`src/rtl/cpu_pipe_pkg.sv`:
```
// Shared constants and helpers for the CPU datapath pipeline registers.
package cpu_pipe_pkg;

  // An illegal select captures an all-zero word rather than an arbitrary input.
  localparam bit SEL_ZERO_ON_ERR = 1'b1;

  // $clog2 with a floor of 1 bit, so one-input and one-stage cases still have real ports.
  function automatic int clog2_min1(input int n);
    return (n <= 2) ? 1 : $clog2(n);
  endfunction

endpackage

```
`src/rtl/pipe_stage.sv`:
```
// One pipeline slot: a data register plus its valid bit.
module pipe_stage #(
  parameter int WIDTH = 32
) (
  input  logic             clk,
  input  logic             rst,
  input  logic             load,
  input  logic             clr,
  input  logic             valid_in,
  input  logic [WIDTH-1:0] data_in,
  output logic             valid,
  output logic [WIDTH-1:0] data
);

  // A clear drops the valid bit only; data holds, so a flushed slot keeps its stale word.
  always_ff @(posedge clk or posedge rst) begin
    if (rst) begin
      valid <= 1'b0;
      data  <= '0;
    end else if (clr) begin
      valid <= 1'b0;
    end else if (load) begin
      valid <= valid_in;
      if (valid_in) begin
        data <= data_in;
      end
    end
  end

endmodule

```
`src/rtl/sel_pipe_register.sv`:
```
// Input select mux feeding a DEPTH-stage valid/ready pipeline register chain
// with bubble collapsing, synchronous flush and an illegal-select flag.
module sel_pipe_register
  import cpu_pipe_pkg::*;
#(
  parameter int WIDTH  = 32,
  parameter int NUM_IN = 4,
  parameter int DEPTH  = 2,
  parameter int SEL_W  = clog2_min1(NUM_IN),
  parameter int CNT_W  = clog2_min1(DEPTH + 1)
) (
  input  logic                    clk,
  input  logic                    rst,
  input  logic [NUM_IN*WIDTH-1:0] in_data,
  input  logic [SEL_W-1:0]        sel,
  input  logic                    in_valid,
  output logic                    in_ready,
  input  logic                    flush,
  output logic [WIDTH-1:0]        out_data,
  output logic                    out_valid,
  input  logic                    out_ready,
  output logic [CNT_W-1:0]        count,
  output logic                    sel_err
);

  // Handshake: a beat transfers on a rising edge where valid && ready are both high.
  // ready never depends on valid; in_ready is combinational from out_ready and flush.

  logic [DEPTH-1:0] v;
  logic [DEPTH-1:0] v_in;
  logic [DEPTH-1:0] v_next;
  logic [DEPTH-1:0] adv;
  logic [WIDTH-1:0] d    [DEPTH];
  logic [WIDTH-1:0] d_in [DEPTH];
  logic [WIDTH-1:0] sel_word;
  logic             sel_legal;
  logic [CNT_W-1:0] cnt_next;

  always_comb begin
    sel_legal = 1'b0;
    sel_word  = SEL_ZERO_ON_ERR ? '0 : in_data[WIDTH-1:0];
    for (int i = 0; i < NUM_IN; i++) begin
      if (sel == SEL_W'(i)) begin
        sel_legal = 1'b1;
        sel_word  = in_data[i*WIDTH +: WIDTH];
      end
    end
  end

  // A stage advances when it is empty or the stage after it advances (bubble collapse).
  always_comb begin
    logic a;
    a   = out_ready;
    adv = '0;
    for (int k = DEPTH - 1; k >= 0; k--) begin
      a      = ~v[k] | a;
      adv[k] = a;
    end
  end

  assign in_ready = adv[0] & ~flush;

  assign v_in[0] = in_valid;
  assign d_in[0] = sel_word;

  for (genvar k = 1; k < DEPTH; k++) begin : g_link
    assign v_in[k] = v[k-1];
    assign d_in[k] = d[k-1];
  end

  for (genvar k = 0; k < DEPTH; k++) begin : g_stage
    pipe_stage #(.WIDTH(WIDTH)) u_stage (
      .clk      (clk),
      .rst      (rst),
      .load     (adv[k] & ~flush),
      .clr      (flush),
      .valid_in (v_in[k]),
      .data_in  (d_in[k]),
      .valid    (v[k]),
      .data     (d[k])
    );
  end

  // Next-state valids mirror the stage update rule so count tracks occupancy after the edge.
  always_comb begin
    v_next   = '0;
    cnt_next = '0;
    for (int k = 0; k < DEPTH; k++) begin
      if (flush)       v_next[k] = 1'b0;
      else if (adv[k]) v_next[k] = v_in[k];
      else             v_next[k] = v[k];
      cnt_next = cnt_next + CNT_W'(v_next[k]);
    end
  end

  always_ff @(posedge clk or posedge rst) begin
    if (rst) begin
      count   <= '0;
      sel_err <= 1'b0;
    end else begin
      count   <= cnt_next;
      sel_err <= in_ready & in_valid & ~sel_legal;
    end
  end

  assign out_data  = d[DEPTH-1];
  assign out_valid = v[DEPTH-1];

endmodule

```
`config.mk`:
```
export PLATFORM = ihp-sg13g2
export DESIGN_NAME = sel_pipe_register
export DESIGN_NICKNAME = d
export VERILOG_FILES = /design/src/rtl/cpu_pipe_pkg.sv /design/src/rtl/pipe_stage.sv /design/src/rtl/sel_pipe_register.sv
export SDC_FILE = /design/constraint.sdc
export NUM_CORES = 1
export LEC_CHECK = 0
export ABC_AREA = 1
export BUFFER_PORTS_ARGS = -buffer_cell sg13g2_buf_4
export CORE_UTILIZATION = 54
export DETAILED_ROUTE_END_ITERATION = 6
export PLACE_DENSITY = 0.94
export SLEW_MARGIN = 30
export SYNTH_ARGS = -nofsm -noshare
export SYNTH_HDL_FRONTEND = slang
export SYNTH_HIERARCHICAL = 1
export SYNTH_SLANG_ARGS = --single-unit
```
`constraint.sdc`:
```
create_clock -name clk -period 2.5 [get_ports clk]
set_input_delay 0.25 -clock clk [delete_from_list [all_inputs] [get_ports clk]]
set_output_delay 0.25 -clock clk [all_outputs]
set_load 0.01 [all_outputs]
```
**Word level (Yosys, flattened, before mapping)**

Cells that the tools add are included.

- Memories kept: 0
- Flip-flop bits (word level): 69
- Bits of input ports: 135
- Memory bits (writable): 0
- Output and inout port bits: 37
- Bits in read-only memories: 0
- Bits in latches: 0

- Muxes and demuxes: 16
- Reduce and logical (&&, ||, !) cells: 5
- Add/subtract/negate cells: 1
- Shift-type cells: 0
- Equality and inequality tests: 3
- Divide/modulo/power cells: 0
- Bitwise logic cells: 10
- Multipliers: 0
- Order comparisons: 0

Operators with widths:

| operator | number |
|---|---|
| 32-bit 2-to-1 mux | 4 |
| 1-bit 2-to-1 mux | 12 |
| 3-bit AND reduction | 2 |
| 1-bit bitwise AND | 4 |
| 2-bit equality test, second input constant | 2 |
| 1-bit NOT | 4 |
| 2-bit nonzero test | 2 |
| 1-bit by 1-bit adder with 2-bit output | 1 |
| 2-bit by 1-bit equality test with 1-bit output, second input constant | 1 |
| 2-bit zero test | 1 |
| 1-bit OR | 2 |

**Depth between registers and ports, before layout**

- Word-level depth: 7
- Depth in mapped cells: 9
- Gate-level depth less buffers: 8

**Hierarchy**

Netlist, hierarchy kept.

By module, submodules not included:

| module | instances | cells an instance | area each (um^2) |
|---|---|---|---|
| pipe_stage | 2 | 143 | 2705.3 |
| sel_pipe_register | 1 | 144 | 1533.1 |

**Worst setup path before layout**

No wires, ideal clock.

- Path kind: input to register
- From: in out_ready
- To: reg g_stage[0].u_stage.data[0]
- Arrival time: 965 ps
- Path slack: 1419 ps
- Buffers on the path: 1
- Cell stages on the path: 9
- Path through: inv_1 > nand2_1 > nor2_1 > nor2_1 > nand2_2 > nor2b_2 > buf_8 > nand2_2 > nand2_2

- Cells in the longest elaborated chain, start to end: 4

RTL lines:

| element | line | RTL |
|---|---|---|
| start: declaration | sel_pipe_register.sv:21 | `input logic out_ready,` |
| 1-bit OR (2 in series) | sel_pipe_register.sv:56 | `a = ~v[k] \| a;` |
| 1-bit bitwise AND | -- |  |
| via in_ready | sel_pipe_register.sv:17 | `output logic in_ready,` |
| 3-bit AND reduction (no source line) | -- |  |
| end signal: assignment | pipe_stage.sv:25 | `data <= data_in;` |
| end: declaration | pipe_stage.sv:12 | `output logic [WIDTH-1:0] data` |

The timed path passes the listed nets, and every way through them passes these cells.
A chain may end at the register's enable or synchronous reset.

**Worst setup path after layout**

- From: reg g_stage[1].u_stage.valid
- To: reg g_stage[1].u_stage.data[22]

- Cells in the longest elaborated chain, start to end: 4

RTL lines:

| element | line | RTL |
|---|---|---|
| start: declaration | pipe_stage.sv:11 | `output logic valid,` |
| start signal: assignment | pipe_stage.sv:23 | `valid <= valid_in;` |
| 1-bit NOT | sel_pipe_register.sv:56 |  |
| 1-bit OR | sel_pipe_register.sv:56 |  |
| 1-bit bitwise AND | sel_pipe_register.sv:75 | `.load (adv[k] & ~flush),` |
| 3-bit AND reduction (no source line) | -- |  |
| end signal: assignment | pipe_stage.sv:25 |  |
| end: declaration | pipe_stage.sv:12 |  |

No other way between the ends.

==> flow_summary.json <==
{
  "tightest_slew_ns": 0.261,
  "fanout_violations": 1,
  "post_cts_resize_count": 0,
  "syn-cell-area_um2": 6950,
  "cts.sinks": 68,
  "synth-seq-cells": 68,
  "synth_compound_area_share_pct": 10.5,
  "fin_crit_sh_pct": 54.9,
  "place_hpwl_mm": 14.7,
  "finalMaxSlewViolations": 0,
  "drc": 0,
  "slew_headroom_pct": 89.6,
  "final_util_pct": 78.7,
  "synth.area.top_cells": "dfrbpq_1, nand2_2, nand2_1",
  "worstPathMaxFanout": 8,
  "die_area_um2": 22000,
  "hold_viol": 0,
  "finalPower_mw": 3.24,
  "cp.required_ns": 2.72,
  "vias_per_cell": 5.71,
  "finalWirelength_mm": 17.4,
  "hold_buffers": 0,
  "cts_max_path_buffers": 2,
  "grt_pass1_wl_mm": 26.6,
  "fin_nets": 768,
  "ys_warn_count": 5,
  "fin_tns_setup_ns": 0,
  "finClkSkew_ns": 0.00170,
  "gr-usage-all-layers_pct": 11.0,
  "drtAntennaViolNets": 0,
  "maxCapViolations": 0,
  "p_per_area_nw_per_um2": 333,
  "yosysTopAreaCell": "dfrbpq_1",
  "start_util_pct": 56.2,
  "finalSetupViolCount": 0,
  "arrival_ns": 1.59,
  "synth-simple-area-share_pct": 34.2,
  "outcome": "finished with violations",
  "clk_pin_slew_worst_paths_ns": 0.03,
  "syn_inst": 430,
  "synth_comb_area_leader": "simple AND/OR/NAND/NOR gates",
  "dr_total_vias": 3671,
  "crit_type": "reg2reg",
  "cts_buffers": 17,
  "violations": "max-fanout violations",
  "syn_nets": 565,
  "ys_types": 20,
  "root_buffer": "buf_4",
  "wl_metal4_um": 685,
  "cts_setup_buffers": 0,
  "nFillCells": 522,
  "fin_crit_ns": 1.37,
  "antenna_found_initial": 0,
  "r2r_slack_ns": 1.13,
  "rows": 29,
  "drt-initial-drc-count": 275,
  "wire_per_inst_um": 27.0,
  "die_h_um": 148,
  "avgSynthCellArea_um2": 16.2,
  "ys_seq_area_share_pct": 48.0,
  "taps": 0,
  "synthMuxAreaShare_pct": 0,
  "max_freq_ghz": 0.728,
  "route.metal3.wl_mm": 7.76,
  "first_global_vias": 3825,
  "synth_top_area_share_pct": 48.0,
  "antenna_cells": 0,
  "globalplace.congestion": 0.610,
  "syn_to_final_growth_pct": 40.0,
  "cts_tree": "built",
  "metal2_length_mm": 8.90,
  "htreeDepth": 4,
  "worstSetupStartpointType": "flop",
  "hp-class": "in2reg",
  "layout-drive-gt1-share_pct": 50.1,
  "worst_hold_slack_ns": 0.0994,
  "p_leak_nw": 259,
  "ir_drop_mv": 4.66,
  "port_buffers": 170,
  "grt_max_degree": 17,
  "clk_latency_ns": 0.33,
  "core_um2": 12400,
  "ioPinCount": 172,
  "synthXorXnorAreaFrac_pct": 0,
  "rsz0062_at_grt": "false",
  "first_pass_iters": 5,
  "overflow": 0,
  "die_w_um": 148,
  "cp-end-kind": "flop"
}
-- worst max-delay path, cell delays in order (launching register included) --
cell and delay, ns:
dfrbpq_1 0.20, a21oi_1 0.15, nand2_2 0.09, nor2b_2 0.19, buf_1 0.22, buf_1 0.26, nand2_2 0.10, nand2_2 0.05
-- state kept, by name, summed over array words and instances, names as in the netlist --
register	flops
g_stage.u_stage/valid	2
g_stage.u_stage/data	64
count	2
-- area by class of cell --
type	instances	area [um2]	area share, %
tie	1	7.26	0.0746
timing repair buffer	210	2760	28.4
clock inverter	12	65.3	0.672
inverter	10	70.8	0.727
multi-input combinational	325	3100	31.9
clock buffer	17	392	4.03
sequential	68	3330	34.2
-- report_power, final --
| part | total, mW | internal [mW] | switching, mW |
|---|---|---|---|
| registers | 1.85 | 1.76 | 0.0869 |
| logic | 0.585 | 0.326 | 0.259 |
| clock network | 0.807 | 0.496 | 0.311 |
| total | 3.24 | 2.59 | 0.657 |
-- cell usage in the layout (no fill, tap or decap) --
master and n:
buf_4 171, nand2_2 123, nand2_1 107, dfrbpq_1 68, a22oi_1 51, buf_1 40
inv_1 19, buf_8 16, nor2b_1 14, a21oi_1 13, a21oi_2 4, nor2b_2 3
inv_4 3, nor2_1 3, nor2_2 2, nand3_1 2, nand2b_1 2, nand4_1 1
tielo 1
-- cell usage after synthesis (all sizes together) --
master	number
nor2	5
buf	26
nand3	2
nand2	230
nor2b	17
tielo	1
nand4	1
inv	10
a21oi	17
a22oi	51
dfrbpq	68
nand2b	2
-- metal layers --
layer	global-route usage, %	up-vias	share of wire, %
Metal1	-	1873	-
Metal2	27.9	1677	51
Metal3	17.2	117	45
Metal4	0	4	3.9
Metal5	0	-	0.13
-- through the flow --
stage	cell area (um2)	worst slack, ns	instances
CTS	9730	1.13	643
global route	9730	0.997	643
detailed placement	9270	1.01	614
floorplan	6950	1.42	430
global placement	9270	1.07	614
finish	9730	1.13	643
-- path summary, 6_finish.rpt --
path                                            startpoint                          end  depth (start not counted)
worst max-delay path              g_stage[1].u_stage/valid  g_stage[1].u_stage/data[22]                          7
worst min-delay path                                 flush     g_stage[0].u_stage/valid                          2
worst max register to register    g_stage[1].u_stage/valid  g_stage[1].u_stage/data[22]                          7
worst min register to register  g_stage[1].u_stage/data[7]   g_stage[1].u_stage/data[7]                          2
max in group asynchronous                              rst  g_stage[1].u_stage/data[25]                          4
min in group asynchronous                              rst                     count[0]                          2
-- cells by family (layout without fill, tap and decap cells) --
family	count (synthesis)	in the layout
AO/OA/AOI/OAI	68	68
AND/OR/NAND/NOR	257	257
other	1	1
flip-flops	68	68
buffers and inverters	36	249
Power figures use the tool's default switching activity.
